==> src/rtl/mac_pkg.sv <==
// Shared definitions for the MAC sequencer: datapath width, multiply step count, FSM encoding.
// Latency: n/a (package only).
// Backpressure: n/a.
package mac_pkg;

    localparam int MAC_W     = 8;
    localparam int MUL_STEPS = 8;

    typedef enum logic [1:0] {
        S_IDLE = 2'd0,
        S_MUL  = 2'd1,
        S_ACC  = 2'd2,
        S_DONE = 2'd3
    } mac_state_e;

endpackage

==> src/rtl/eightbit_adder.sv <==
// 8-bit ripple-carry adder, the single shared arithmetic resource of the MAC unit.
// Latency: combinational.
// Backpressure: none.
// Ports: a_i, b_i addends; sum_o = (a_i + b_i) mod 256; cout_o carry out of bit 7.
module eightbit_adder (
    input  logic [7:0] a_i,
    input  logic [7:0] b_i,
    output logic [7:0] sum_o,
    output logic       cout_o
);

    logic carry;

    always_comb begin
        carry = 1'b0;
        sum_o = '0;
        for (int i = 0; i < 8; i++) begin
            sum_o[i] = a_i[i] ^ b_i[i] ^ carry;
            carry    = (a_i[i] & b_i[i]) | (carry & (a_i[i] ^ b_i[i]));
        end
        cout_o = carry;
    end

endmodule

==> src/rtl/mac_sequencer.sv <==
// Shift-and-add multiply-accumulate controller sharing one 8-bit adder; emits a dot product every N_OPS pairs.
// Latency: pair accepted at t -> MUL t+1..t+8, ACC t+9, ready again (or result valid) at t+10.
// Backpressure: IN_READY only in IDLE; RESULT/OUT_VALID held in DONE until OUT_READY.
// Ports: CLK, RST_N (async active-low), CLR (sync abort); IN_VALID/IN_READY/A_IN/B_IN operand pair;
//        OUT_VALID/OUT_READY/RESULT dot product; BUSY in MUL/ACC; SAT saturation flag.
// Build option: define MAC_SAT_EN for saturating arithmetic; otherwise arithmetic wraps and SAT is 0.
module mac_sequencer
    import mac_pkg::*;
#(
    parameter int N_OPS = 4,
    parameter int CNT_W = 8
) (
    input  logic             CLK,
    input  logic             RST_N,
    input  logic             CLR,
    input  logic             IN_VALID,
    output logic             IN_READY,
    input  logic [MAC_W-1:0] A_IN,
    input  logic [MAC_W-1:0] B_IN,
    output logic             OUT_VALID,
    input  logic             OUT_READY,
    output logic [MAC_W-1:0] RESULT,
    output logic             BUSY,
    output logic             SAT
);

    localparam int STEP_W = $clog2(MUL_STEPS);

    mac_state_e        state_q, state_d;
    logic [MAC_W-1:0]  a_q, a_d;
    logic [MAC_W-1:0]  b_q, b_d;
    logic [MAC_W-1:0]  prod_q, prod_d;
    logic [MAC_W-1:0]  acc_q, acc_d;
    logic [STEP_W-1:0] step_q, step_d;
    logic [CNT_W-1:0]  count_q, count_d;

    logic [MAC_W-1:0]  add_a, add_b, add_sum;
    logic              add_cout_unused;
    logic [MAC_W-1:0]  a_shift;
    logic [MAC_W-1:0]  partial;

    // Bits of A shifted beyond bit 7 are simply lost in the wrapping datapath.
    assign a_shift = a_q << step_q;
    assign partial = b_q[step_q] ? a_shift : '0;

`ifdef MAC_SAT_EN
    logic                 sat_q, sat_d;
    logic [2*MAC_W-1:0]   a_wide;
    logic                 drop_nz;

    // A set multiplier bit that pushes nonzero multiplicand bits past bit 7 means the true product exceeds 255.
    assign a_wide  = {{MAC_W{1'b0}}, a_q} << step_q;
    assign drop_nz = b_q[step_q] && ((a_wide >> MAC_W) != '0);
`endif

    eightbit_adder u_adder (
        .a_i    (add_a),
        .b_i    (add_b),
        .sum_o  (add_sum),
        .cout_o (add_cout_unused)
    );

    // Operand mux for the shared adder, selected purely by state.
    always_comb begin
        add_a = '0;
        add_b = '0;
        case (state_q)
            S_MUL: begin
                add_a = prod_q;
                add_b = partial;
            end
            S_ACC: begin
                add_a = acc_q;
                add_b = prod_q;
            end
            default: ;
        endcase
    end

    always_comb begin
        state_d = state_q;
        a_d     = a_q;
        b_d     = b_q;
        prod_d  = prod_q;
        acc_d   = acc_q;
        step_d  = step_q;
        count_d = count_q;
`ifdef MAC_SAT_EN
        sat_d   = sat_q;
`endif
        case (state_q)
            S_IDLE: begin
                if (IN_VALID) begin
                    a_d     = A_IN;
                    b_d     = B_IN;
                    prod_d  = '0;
                    step_d  = '0;
                    state_d = S_MUL;
                end
            end
            S_MUL: begin
                prod_d = add_sum;
`ifdef MAC_SAT_EN
                // Once prod is 8'hFF any further nonzero partial overflows, so saturation is self-sustaining.
                if ((add_sum < prod_q) || drop_nz) begin
                    prod_d = '1;
                    sat_d  = 1'b1;
                end
`endif
                step_d = step_q + STEP_W'(1);
                if (step_q == STEP_W'(MUL_STEPS - 1)) begin
                    state_d = S_ACC;
                end
            end
            S_ACC: begin
                acc_d = add_sum;
`ifdef MAC_SAT_EN
                if (add_sum < acc_q) begin
                    acc_d = '1;
                    sat_d = 1'b1;
                end
`endif
                count_d = count_q + CNT_W'(1);
                state_d = (count_q == CNT_W'(N_OPS - 1)) ? S_DONE : S_IDLE;
            end
            S_DONE: begin
                if (OUT_READY) begin
                    acc_d   = '0;
                    count_d = '0;
`ifdef MAC_SAT_EN
                    sat_d   = 1'b0;
`endif
                    state_d = S_IDLE;
                end
            end
            default: state_d = S_IDLE;
        endcase

        // Abort wins over any handshake in the same cycle.
        if (CLR) begin
            state_d = S_IDLE;
            a_d     = '0;
            b_d     = '0;
            prod_d  = '0;
            acc_d   = '0;
            step_d  = '0;
            count_d = '0;
`ifdef MAC_SAT_EN
            sat_d   = 1'b0;
`endif
        end
    end

    always_ff @(posedge CLK or negedge RST_N) begin
        if (!RST_N) begin
            state_q <= S_IDLE;
            a_q     <= '0;
            b_q     <= '0;
            prod_q  <= '0;
            acc_q   <= '0;
            step_q  <= '0;
            count_q <= '0;
        end else begin
            state_q <= state_d;
            a_q     <= a_d;
            b_q     <= b_d;
            prod_q  <= prod_d;
            acc_q   <= acc_d;
            step_q  <= step_d;
            count_q <= count_d;
        end
    end

`ifdef MAC_SAT_EN
    always_ff @(posedge CLK or negedge RST_N) begin
        if (!RST_N) begin
            sat_q <= 1'b0;
        end else begin
            sat_q <= sat_d;
        end
    end
    assign SAT = sat_q;
`else
    assign SAT = 1'b0;
`endif

    assign IN_READY  = (state_q == S_IDLE);
    assign OUT_VALID = (state_q == S_DONE);
    assign RESULT    = (state_q == S_DONE) ? acc_q : '0;
    assign BUSY      = (state_q == S_MUL) || (state_q == S_ACC);

endmodule

==> config.mk <==
export PLATFORM = asap7
export DESIGN_NAME = mac_sequencer
export DESIGN_NICKNAME = d
export VERILOG_FILES = /design/src/rtl/mac_pkg.sv /design/src/rtl/eightbit_adder.sv /design/src/rtl/mac_sequencer.sv
export SDC_FILE = /design/constraint.sdc
export NUM_CORES = 1
export LEC_CHECK = 0
export ABC_AREA = 1
export ABC_CLOCK_PERIOD_IN_PS = 460
export BUFFER_PORTS_ARGS = -buffer_cell BUFx4_ASAP7_75t_R
export CORE_UTILIZATION = 54
export CORNER = TC
export DETAILED_ROUTE_END_ITERATION = 7
export PLACE_DENSITY_LB_ADDON = 0.2
export SYNTH_ARGS = -nofsm -noshare
export SYNTH_HDL_FRONTEND = slang
export SYNTH_SLANG_ARGS = --single-unit
==> constraint.sdc <==
# times in ps, capacitances in fF
create_clock -name CLK -period 460 [get_ports CLK]
set_input_delay 23 -clock CLK [delete_from_list [all_inputs] [get_ports CLK]]
set_output_delay 23 -clock CLK [all_outputs]
set_load 5 [all_outputs]
==> results.toml, run 1 <==
[critical_path]
crit_path_cell_trace = "BUFx6f -> INVx8 -> NOR2x2 -> OAI21x1 -> AOI21x1 -> AOI22x1 -> INVx1 -> AND2x2 -> FAx1 -> INVx1 -> FAx1 -> INVx1 -> FAx1 -> INVx1 -> FAx1 -> INVx1 -> FAx1 -> FAx1 -> XNOR2x2 -> XOR2x1 -> OAI21x1"
worstPathRequired_ps = 497
worst-endpoint-arrival_ps = 546
criticalPathCategory = "reg2reg"
cpMaxStageDelayCell = "DFFASRHQNx1"
critical_path_peak_fanout = 7
timing.critical_path.depth = 21
critical_path.max_stage_delay_ps = 67
r2r_cells = 21
critical_path.most_common_cell = "FAx1"
start_kind = "register"
crit_family = "adder cells"
critPathBufInv = 7
timing.critical_path.to_type = "register"

[outcome]
status = "finished, violations left"
failed_checks = "setup timing"

[route]
detail_route.wl_per_cell_microns = 1.57
route.detailed.vias_per_inst = 6.21
drt_drc_violations_left = 0
drtPass1Iterations = 3
remaining_antenna_violation_count_after_routing = 0
wl_microns = 778
detailroute.via_count = 3074
drt_iter0_drc = 79

[synthesis]
post-synth-top-count-cell = "INVx1"
synth_flop_cell = "DFFASRHQNx1"
synth_cells = 303
yosysTopAreaCellShare_pct = 40.6
synth_cell_types = 39
synth.cell_area_sq_um = 42.0
yosys_warnings = 1
postSynth.asyncResetShare_pct = 100
synth.avg_cell_area_sq_um = 0.139
synth.area.top_cells = "DFFASRHQNx1 41%, AO22x1 10%, INVx1 5.4%, NOR2x1 5.4%, OAI21x1 4.7%"
postSynthRegisterBits = 45
post-synth-top-area-cell = "DFFASRHQNx1"
proportion_of_synthesized_chip_area_in_sequential_cells_pct = 40.6
synth_commonest_cells = "52 x INVx1, 45 x DFFASRHQNx1, 32 x AO22x1"

[floorplanning]
start_util_pct = 55.6
core.rowCount = 32
fp.dieW_microns = 10.8
floorplan.io_pins = 33
die_area_sq_um = 117
floorplan.die.height_microns = 10.8
floorplan.core_area_sq_um = 75.6

[power]
swShare_pct = 44.3
power.ir.vdd_worst_mv = 1.91
leakage_uw = 0.0417
internal_power_uw = 187
share_clk_of_total_power_pct = 17.1
switching_power_uw = 148
pwr-share-seq_pct = 30.0
power.combinational.fraction_pct = 52.8
power_density_mw_per_mm2 = 6330
post-layout-total-power_uw = 335

[timing]
finalSetupViolations = 6
final-hold-violation-count = 0
fin_worst_setup_slack_ps = -48.8
finalMaxSlewViolations = 0
finalClockSkew_ps = 7.62
rsz0062_at_grt = "true"
fmax_mhz = 1970
slew_headroom_pct = 39.8
fin_worst_hold_slack_ps = 4.34
timing.setup.tns_ps = -180
finalWorstPathRequiredPeriod_ps = 509
final.period_utilization_pct = 111
worst_slew_pin_slew_ps = 193

[finish]
diode_count = 0
area_overhead_vs_synth_pct = 26.0
final_layout_size_suffix_gt1_share_pct = 31.6
design.final.nets = 458
fillCellCount = 433

[clocking]
cts_tree = "built"
clock_sink_count = 45
ctsLongestPathBuffers = 2
numCtsBuffers = 5
clk_slew_on_worst_s_h_paths_ps = 40
worstSkewPairLatency_ps = 56
post_cts.resized_instances = 0
cts_root_buf = "BUFx2"
h-tree-depth = 2

[place]
finalWeightedCongestion = 0.560
detailed_placement_hpwl_microns = 592
buffer_ports.inserted = 31

[min_path]
worst_hold_path_type = "in2reg"
hold_depth = 3

[global_route]
first_global_vias = 2941
grt_first_pass_wirelength_microns = 1340
globalRoute.totalOverflow = 0
grt_max_degree = 46
groute.usage.overall_pct = 8.90

[flow_run]
drv.max_cap_violation_count = 0
[flip-flops by register name, summed over array words and instances (netlist names)]
register / flops
step_q: 3
state_q: 2
count_q: 8
prod_q: 8
b_q: 8
a_q: 8
acc_q: 8
[logic make-up (layout without fill, tap and decap cells)]
logic type      count (synthesis)  count (layout)  synth area share, %
compound gates                 89              89                 25.4
fa+ha+maj                       6               6                 2.92
buf+inv                        75             159                 11.4
flops                          45              45                 40.6
other cells                     2              46                0.208
xor+xnor                        3               3                 1.18
simple gates                   83              83                 18.2
[final cells by class]
class | count | area (sq um) | area share [%]
multi-input cells | 181 | 20.2 | 38.1
flip-flops and latches | 45 | 17.1 | 32.2
repair buffers | 95 | 8.49 | 16.0
inverters | 57 | 2.67 | 5.04
tie cells | 46 | 2.01 | 3.80
well taps | 64 | 1.87 | 3.53
clock buffers | 6 | 0.569 | 1.07
clock inverters | 1 | 0.0729 | 0.138
[path summary, 6_finish.rpt]
path	endpoint	startpoint	slack, ps
max	prod_q[7]	step_q[0]	-49
min	b_q[7]	B_IN[7]	4
max reg2reg	prod_q[7]	step_q[0]	-49
min reg2reg	acc_q[0]	acc_q[0]	56
max in group asynchronous	a_q[2]	RST_N	383
min in group asynchronous	count_q[6]	RST_N	37
[layout by cell type (no fill, tap or decap), types with 3 or more instances in the layout]
master and n:
FAx1 6, BUFx3 35, AO21x1 12, NAND2x1 21
AND3x1 8, AOI22x1 3, INVx1 52, AO22x1 31
AO32x1 11, AOI21x1 7, BUFx2 32, NOR2x2 4
INVx2 3, OAI21x1 17, BUFx4 31, OR3x1 3
NOR2x1 24, AND2x2 14, DFFASRHQNx1 45, TIEHIx1 45
[through the flow]
stage / utilization (%) / instance area [sq um] / setup WS, ps / instances
6_report: 70.0 / 52.9 / -48.8 / 495
5_1_grt: 70.0 / 52.9 / -70.1 / 495
4_1_cts: 69.2 / 52.3 / -49.9 / 487
3_5_place_dp: 66.4 / 50.2 / -48.5 / 460
3_3_place_gp: 66.4 / 50.2 / -41.3 / 460
2_1_floorplan: - / 44.2 / -46.9 / 347
[layer usage]
metal / vias up / routed length [microns] / global-route usage, %
M1: 1200 / - / -
M2: 1682 / 289 / 20.4
M3: 168 / 404 / 18.6
M4: 24 / 65 / 2.32
M5: 0 / 19 / 1.85
M6: 0 / 0 / 0
M7: - / 0 / 0
[power by group through the flow]
stage                     Combinational, uW  Sequential, uW  Clock, uW
after detailed placement                172             104          0
after CTS                               176             101       58.8
after global routing                    186             102       61.5
after floorplan                         145             101          0
final                                   177             101       57.4
after global placement                  171             104          0
[worst register-to-register path: stages (launching register included)]
cell,delay (ps)
DFFASRHQNx1,67
BUFx6f,28
INVx8,12
NOR2x2,10
OAI21x1,16
AOI21x1,19
AOI22x1,20
INVx1,10
AND2x2,21
FAx1,20
INVx1,17
FAx1,22
INVx1,17
FAx1,23
INVx1,17
FAx1,23
INVx1,17
FAx1,32
FAx1,26
XNOR2x2,32
XOR2x1,28
OAI21x1,14
[timing repair]
| action | CTS | global route |
|---|---|---|
| pin swaps | 4 | 1 |
| hold buffers | 19 | 8 |
| endpoints found under the setup margin | 6 | 6 |
| hold endpoints to repair | 62 | 8 |
| setup buffers | 1 | 0 |
No activity file was read; power rests on OpenSTA's default activity.
==> inputs of run 2 (changes only) <==
--- a/config.mk
+++ b/config.mk
@@ -8,8 +8,11 @@
 export ABC_AREA = 1
 export ABC_CLOCK_PERIOD_IN_PS = 460
 export BUFFER_PORTS_ARGS = -buffer_cell BUFx4_ASAP7_75t_R
-export CORE_UTILIZATION = 54
+export CELL_PAD_IN_SITES_DETAIL_PLACEMENT = 0
+export CELL_PAD_IN_SITES_GLOBAL_PLACEMENT = 1
+export CORE_UTILIZATION = 43
 export CORNER = TC
+export CTS_CLUSTER_SIZE = 25
 export DETAILED_ROUTE_END_ITERATION = 7
 export PLACE_DENSITY_LB_ADDON = 0.2
 export SYNTH_ARGS = -nofsm -noshare
==> run 2 against run 1 <==
The flow still finishes with violations (setup timing). Sequential power about the same. Utilization shrank 14 points. Die area grew 21%. Worst setup slack improved by 0.79 ps. Routed wire length up 4.9%. Count of clock-buffer cells in the layout unchanged. Largest power group unchanged. Non-clock buffer count increased by 9. Critical path type unchanged. Critical path depth unchanged.
==> results.toml, run 2 (same netlist as run 1, synthesis figures left out) <==
[critical_path]
crit_path_cell_trace = "BUFx6f -> INVx8 -> NAND2x1 -> NAND2x1 -> AOI21x1 -> AOI22x1 -> INVx1 -> AND2x2 -> FAx1 -> INVx1 -> FAx1 -> INVx1 -> FAx1 -> INVx1 -> FAx1 -> INVx1 -> FAx1 -> FAx1 -> XNOR2x2 -> XOR2x1 -> OAI21x1"
critical_path_peak_fanout = 7
critical_path.most_common_cell = "FAx1"
criticalPathCategory = "reg2reg"
worstPathRequired_ps = 497
worst-endpoint-arrival_ps = 545
critical_path.max_stage_delay_ps = 67
start_kind = "register"
cpMaxStageDelayCell = "DFFASRHQNx1"
timing.critical_path.to_type = "register"

[floorplanning]
fp.dieW_microns = 11.9
floorplan.die.height_microns = 11.9
start_util_pct = 44.0
floorplan.io_pins = 33
core.rowCount = 36
die_area_sq_um = 141
floorplan.core_area_sq_um = 95.5

[global_route]
grt_first_pass_wirelength_microns = 1390
first_global_vias = 2970
gr-usage-m3_pct = 15.1
grt_max_degree = 41
grt.m2_usage_pct = 18.5
global_route.peak_usage_layer = "M2"
grtUsagem4_pct = 2.23
groute.usage.overall_pct = 7.61
globalRoute.totalOverflow = 0

[timing]
final-hold-violation-count = 0
finalWorstPathRequiredPeriod_ps = 508
final.period_utilization_pct = 110
rsz0062_at_grt = "true"
finalMaxSlewViolations = 0
finalClockSkew_ps = 5.65
finalSetupViolations = 6
slew_headroom_pct = 46.1
fmax_mhz = 1970
fin_worst_setup_slack_ps = -48.0
worst_slew_pin_slew_ps = 172

[place]
finalWeightedCongestion = 0.573
dpl_worst_slack_ps = -51.7
buffer_ports.inserted = 31
detailed_placement_hpwl_microns = 607
post-place-cells = 469

[finish]
layout.cells.most_common = "INVx1"
design.final.nets = 467
layout.area.seq_sq_um = 17.1
final_layout_size_suffix_gt1_share_pct = 33.0
fillCellCount = 539
area_overhead_vs_synth_pct = 28.4
most-common-layout-cells = "52 x INVx1, 45 x DFFASRHQNx1, 45 x TIEHIx1"
diode_count = 0
final_cells = 512
multiInputGateArea_sq_um = 20.2

[route]
drt_drc_violations_left = 0
route.detailed.vias_per_inst = 6.05
detail_route.wl_per_cell_microns = 1.59
drt_iter0_drc = 80
detailroute.via_count = 3099
remaining_antenna_violation_count_after_routing = 0
drtPass1Iterations = 3
wl_microns = 816

[power]
pwr-share-seq_pct = 29.2
power_density_mw_per_mm2 = 6380
power.ir.vdd_worst_mv = 2.24
leakage_uw = 0.0430
power.combinational.fraction_pct = 53.8
switching_power_uw = 151
post-layout-total-power_uw = 344
swShare_pct = 43.9
share_clk_of_total_power_pct = 16.9
internal_power_uw = 193

[clocking]
clock_sink_count = 45
cts_root_buf = "BUFx2"
worstSkewPairLatency_ps = 57
post_cts.resized_instances = 0
clk_slew_on_worst_s_h_paths_ps = 40
ctsLongestPathBuffers = 2
numCtsBuffers = 5
cts_tree = "built"
h-tree-depth = 2

[outcome]
failed_checks = "setup timing"
status = "finished, violations left"

[flow_run]
drv.max_cap_violation_count = 0

[min_path]
worst_hold_path_type = "in2reg"
## run 2: changes by cell type in the layout (fill, tap and decap cells not counted)
cell and delta:
BUFx3 +7, BUFx2 +2
## run 2: through the flow
| step | setup TNS [ps] | hold WS [ps] | area [sq um] | utilization [%] |
|---|---|---|---|---|
| 6_report | -155 | 2.68 | 53.9 | 56.4 |
| 5_1_grt | -295 | 0.340 | 53.9 | 56.4 |
| 4_1_cts | -170 | 1.11 | 53.1 | 55.5 |
| 3_5_place_dp | -165 | 47.7 | 50.5 | 52.9 |
| 3_3_place_gp | -134 | 48.0 | 50.5 | 52.9 |
| 2_1_floorplan | -124 | 1.84 | 44.2 | - |
## run 2: per-layer routing
layer,wire [microns],vias up
M7,0,-
M6,0,0
M5,17,0
M4,57,23
M3,412,143
M2,329,1716
M1,-,1217
## run 2: final timing paths
check	from	end	slack [ps]	cells past startpoint
max	step_q[0]	prod_q[7]	-48	21
min	CLR	state_q[1]	3	3
max reg2reg	step_q[0]	prod_q[7]	-48	21
min reg2reg	acc_q[0]	acc_q[0]	57	1
max in group asynchronous	RST_N	step_q[1]	346	5
min in group asynchronous	RST_N	a_q[4]	6	4
## run 2: area by class of cell
cell class | instances | area share [%]
multi-input cells | 181 | 37.4
flip-flops and latches | 45 | 31.6
repair buffers | 104 | 17.1
inverters | 57 | 4.95
well taps | 72 | 3.90
tie cells | 46 | 3.73
clock buffers | 6 | 1.05
clock inverters | 1 | 0.135
## run 2: what timing repair did
action / CTS / global route
hold buffers: 21 / 8
endpoints found under the setup margin: 6 / 6
hold endpoints to repair: 62 / 8
setup buffers: 4 / 3
pin swaps: 3 / 1
## run 2: critical path: cells and delay by family (launching register included)
kind,cells,cell delay [ps]
and+or+nand+nor,3,44
buffers and inverters,7,117
DFF,1,67
adders and majority gates,6,146
AOI/OAI and AO/OA,3,53
xor gates and xnor gates,2,61
## run 2: power groups by stage
stage          combinational [uW]  clock (uW)  sequential [uW]
2_1_floorplan                 145           0              101
3_3_place_gp                  173           0              104
3_5_place_dp                  174           0              104
4_1_cts                       182        59.3              101
5_1_grt                       195        62.3              101
6_report                      185        58.2              101
==> inputs of run 3 (changes only) <==
--- a/config.mk
+++ b/config.mk
@@ -5,7 +5,6 @@
 export SDC_FILE = /design/constraint.sdc
 export NUM_CORES = 1
 export LEC_CHECK = 0
-export ABC_AREA = 1
 export ABC_CLOCK_PERIOD_IN_PS = 460
 export BUFFER_PORTS_ARGS = -buffer_cell BUFx4_ASAP7_75t_R
 export CELL_PAD_IN_SITES_DETAIL_PLACEMENT = 0
==> run 3 against run 2 <==
The run still ends with setup timing unresolved. Non-clock buffer count fell by 21. Count of clock-buffer cells in the layout rose by 1. Combinational power fell by 55%. Worst hold slack improved by 1.0 ps. Register-to-register slack got worse by 48 ps. Area after synthesis fell by 1.7%. Sequential cell count did not move. Routed wire length rose by 5.9%. Sequential power fell by 20%. Critical path type unchanged. Largest cell class unchanged. Largest power group unchanged. Highest routed layer unchanged.
==> results.toml, run 3 <==
[power]
power.combinational.fraction_pct = 37.2
swShare_pct = 39.9
power_density_mw_per_mm2 = 4300
leakage_uw = 0.0402
switching_power_uw = 88.8
power.ir.vdd_worst_mv = 1.22
pwr-share-seq_pct = 36.4
internal_power_uw = 134
share_clk_of_total_power_pct = 26.4

[critical_path]
crit_path_end = "prod_q[7]"
timing.critical_path.to_type = "register"
criticalPathCategory = "reg2reg"
worstPathRequired_ps = 497
worst-endpoint-arrival_ps = 593
critical_path_peak_fanout = 3
regToRegSetupSlack_ps = -96
crit_path_start = "step_q[0]"
start_kind = "register"
r2r-start = "step_q[0]"
r2r_cells = 17
critical_path.reg2reg.endpoint = "prod_q[7]"

[floorplanning]
fp.dieW_microns = 11.8
start_util_pct = 44.9
floorplan.core_area_sq_um = 91.9
core.rowCount = 35
floorplan.io_pins = 33
die_area_sq_um = 139
floorplan.die.height_microns = 11.8

[global_route]
grt_max_degree = 38
groute.usage.overall_pct = 7.91
global_route.peak_usage_layer = "M2"
globalRoute.totalOverflow = 0
grt.m2_usage_pct = 19.7
gr-usage-m3_pct = 15.5
first_global_vias = 2977
grtUsagem4_pct = 1.89
grt_first_pass_wirelength_microns = 1410

[synthesis]
post-synth-top-count-cell = "DFFASRHQNx1"
synth.cell_area_sq_um = 41.3
postSynth.asyncResetShare_pct = 100
synth.avg_cell_area_sq_um = 0.142
synth_cells = 290
yosys_warnings = 1
synth_flop_cell = "DFFASRHQNx1"
synth.area.top_cells = "DFFASRHQNx1 41%, AO22x1 5.7%, OAI22x1 4.9%, INVx1 4.0%, OA211x2 4.0%"
synth_cell_types = 37
proportion_of_synthesized_chip_area_in_sequential_cells_pct = 41.3
synth_commonest_cells = "45 x DFFASRHQNx1, 38 x INVx1, 18 x AO22x1"
yosysTopAreaCellShare_pct = 41.3
post-synth-top-area-cell = "DFFASRHQNx1"
postSynthRegisterBits = 45

[timing]
final-hold-violation-count = 0
fmax_mhz = 1800
worst_slew_pin_slew_ps = 166
finalMaxSlewViolations = 0
rsz0062_at_grt = "true"
finalSetupViolations = 8
final.period_utilization_pct = 121
fin_worst_setup_slack_ps = -96.2
finalClockSkew_ps = 5.46
finalWorstPathRequiredPeriod_ps = 556
slew_headroom_pct = 48.1

[place]
dpl_worst_slack_ps = -95.2
finalWeightedCongestion = 0.599
buffer_ports.inserted = 31
detailed_placement_hpwl_microns = 654
post-place-cells = 447

[clocking]
clk_slew_on_worst_s_h_paths_ps = 41
post_cts.resized_instances = 0
ctsLongestPathBuffers = 2
cts_tree = "built"
h-tree-depth = 2
numCtsBuffers = 5
clock_sink_count = 45
worstSkewPairLatency_ps = 56
cts_root_buf = "BUFx2"

[finish]
design.final.nets = 434
most-common-layout-cells = "45 x DFFASRHQNx1, 45 x TIEHIx1, 38 x INVx1"
final_layout_size_suffix_gt1_share_pct = 31.9
final_cells = 478
fillCellCount = 536
multiInputGateArea_sq_um = 20.7
layout.area.seq_sq_um = 17.1
diode_count = 0
area_overhead_vs_synth_pct = 25.6

[outcome]
failed_checks = "setup timing"
status = "finished, violations left"

[flow_run]
drv.max_cap_violation_count = 0

[min_path]
worst_hold_path_type = "in2reg"

[route]
detail_route.wl_per_cell_microns = 1.81
remaining_antenna_violation_count_after_routing = 0
detailroute.via_count = 3219
wl_microns = 864
routedLengthm2_microns = 347
m4_wirelength_microns = 76
m3_wire_length_microns = 421
route.detailed.vias_per_inst = 6.73
drt_drc_violations_left = 0
drtPass1Iterations = 2
drt_iter0_drc = 82
-- run 3: cell type report --
class / instances / area share, %
Sequential cell: 45 / 32.9
Clock inverter: 1 / 0.141
Inverter: 41 / 3.68
Multi-Input combinational cell: 185 / 40.0
Tap cell: 70 / 3.94
Tie cell: 46 / 3.88
Timing Repair Buffer: 83 / 14.3
Clock buffer: 7 / 1.18
-- run 3: power by group through the flow --
| stage | clock [uW] | combinational (uW) | sequential [uW] |
|---|---|---|---|
| floorplan | 0 | 59.3 | 82.1 |
| global placement | 0 | 78.9 | 83.8 |
| detailed placement | 0 | 79.3 | 84.0 |
| CTS | 60.6 | 82.6 | 81.2 |
| global route | 62.3 | 87.3 | 81.6 |
| finish | 58.7 | 82.8 | 81.1 |
-- run 3: routing by layer --
metal  vias to the layer above  share of wire [%]
M7                           -                  0
M6                           0                  0
M5                           0                2.1
M4                          28                8.8
M3                         208                 49
M2                        1798                 40
M1                        1185                  -
-- run 3: through the flow --
stage / total power (uW) / hold WS [ps] / utilization, % / instance area [sq um] / setup TNS, ps
after detailed placement: 163 / 47.8 / 53.8 / 49.4 / -450
after CTS: 224 / 1.67 / 56.4 / 51.8 / -481
final: 223 / 3.72 / 56.4 / 51.8 / -461
after global routing: 231 / 0.415 / 56.4 / 51.8 / -649
after global placement: 163 / 47.1 / 53.8 / 49.4 / -398
after floorplan: 141 / 1.84 / - / 43.2 / -319
-- run 3: worst min-delay path by stage --
stage            start    endpoint  slack [ps]  depth (start not counted)
3_5_place_dp     RST_N  count_q[3]          48                          1
2_1_floorplan    RST_N      a_q[0]           2                          0
5_1_grt        B_IN[4]      b_q[4]         0.4                          3
3_3_place_gp     RST_N  count_q[3]          47                          1
6_report       A_IN[1]      a_q[1]           4                          3
4_1_cts        B_IN[6]      b_q[6]           2                          3
-- run 3: cell families (layout without fill, tap and decap cells) --
family	Yosys count	in the layout	share of synthesized area, %
buffers and inverters	58	132	8.23
adder cells (fa/ha/maj)	6	6	2.97
flip-flops	45	45	41.3
XOR/XNOR	5	5	2.08
AO/OA/AOI/OAI	94	94	27.6
other	2	46	0.212
AND/OR/NAND/NOR	80	80	17.6
-- run 3: what timing repair did --
item                       in CTS  in global routing
gates cloned                    0                  0
pin swaps                       6                  0
setup buffers                   2                  0
setup endpoints to repair       8                  8
hold buffers                   21                  0
hold endpoints to repair       62                  0
-- run 3: worst max-delay path, stage by stage, from the launching register on --
cell and delay, ps:
DFFASRHQNx1 87, OA211x2 54, OA21x2 29, AO32x1 36
AND2x2 23, FAx1 20, INVx1 18, FAx1 23
INVx1 17, FAx1 22, INVx1 17, FAx1 22
INVx1 19, FAx1 34, FAx1 31, XNOR2x1 28
XNOR2x2 41, OAI22x1 14
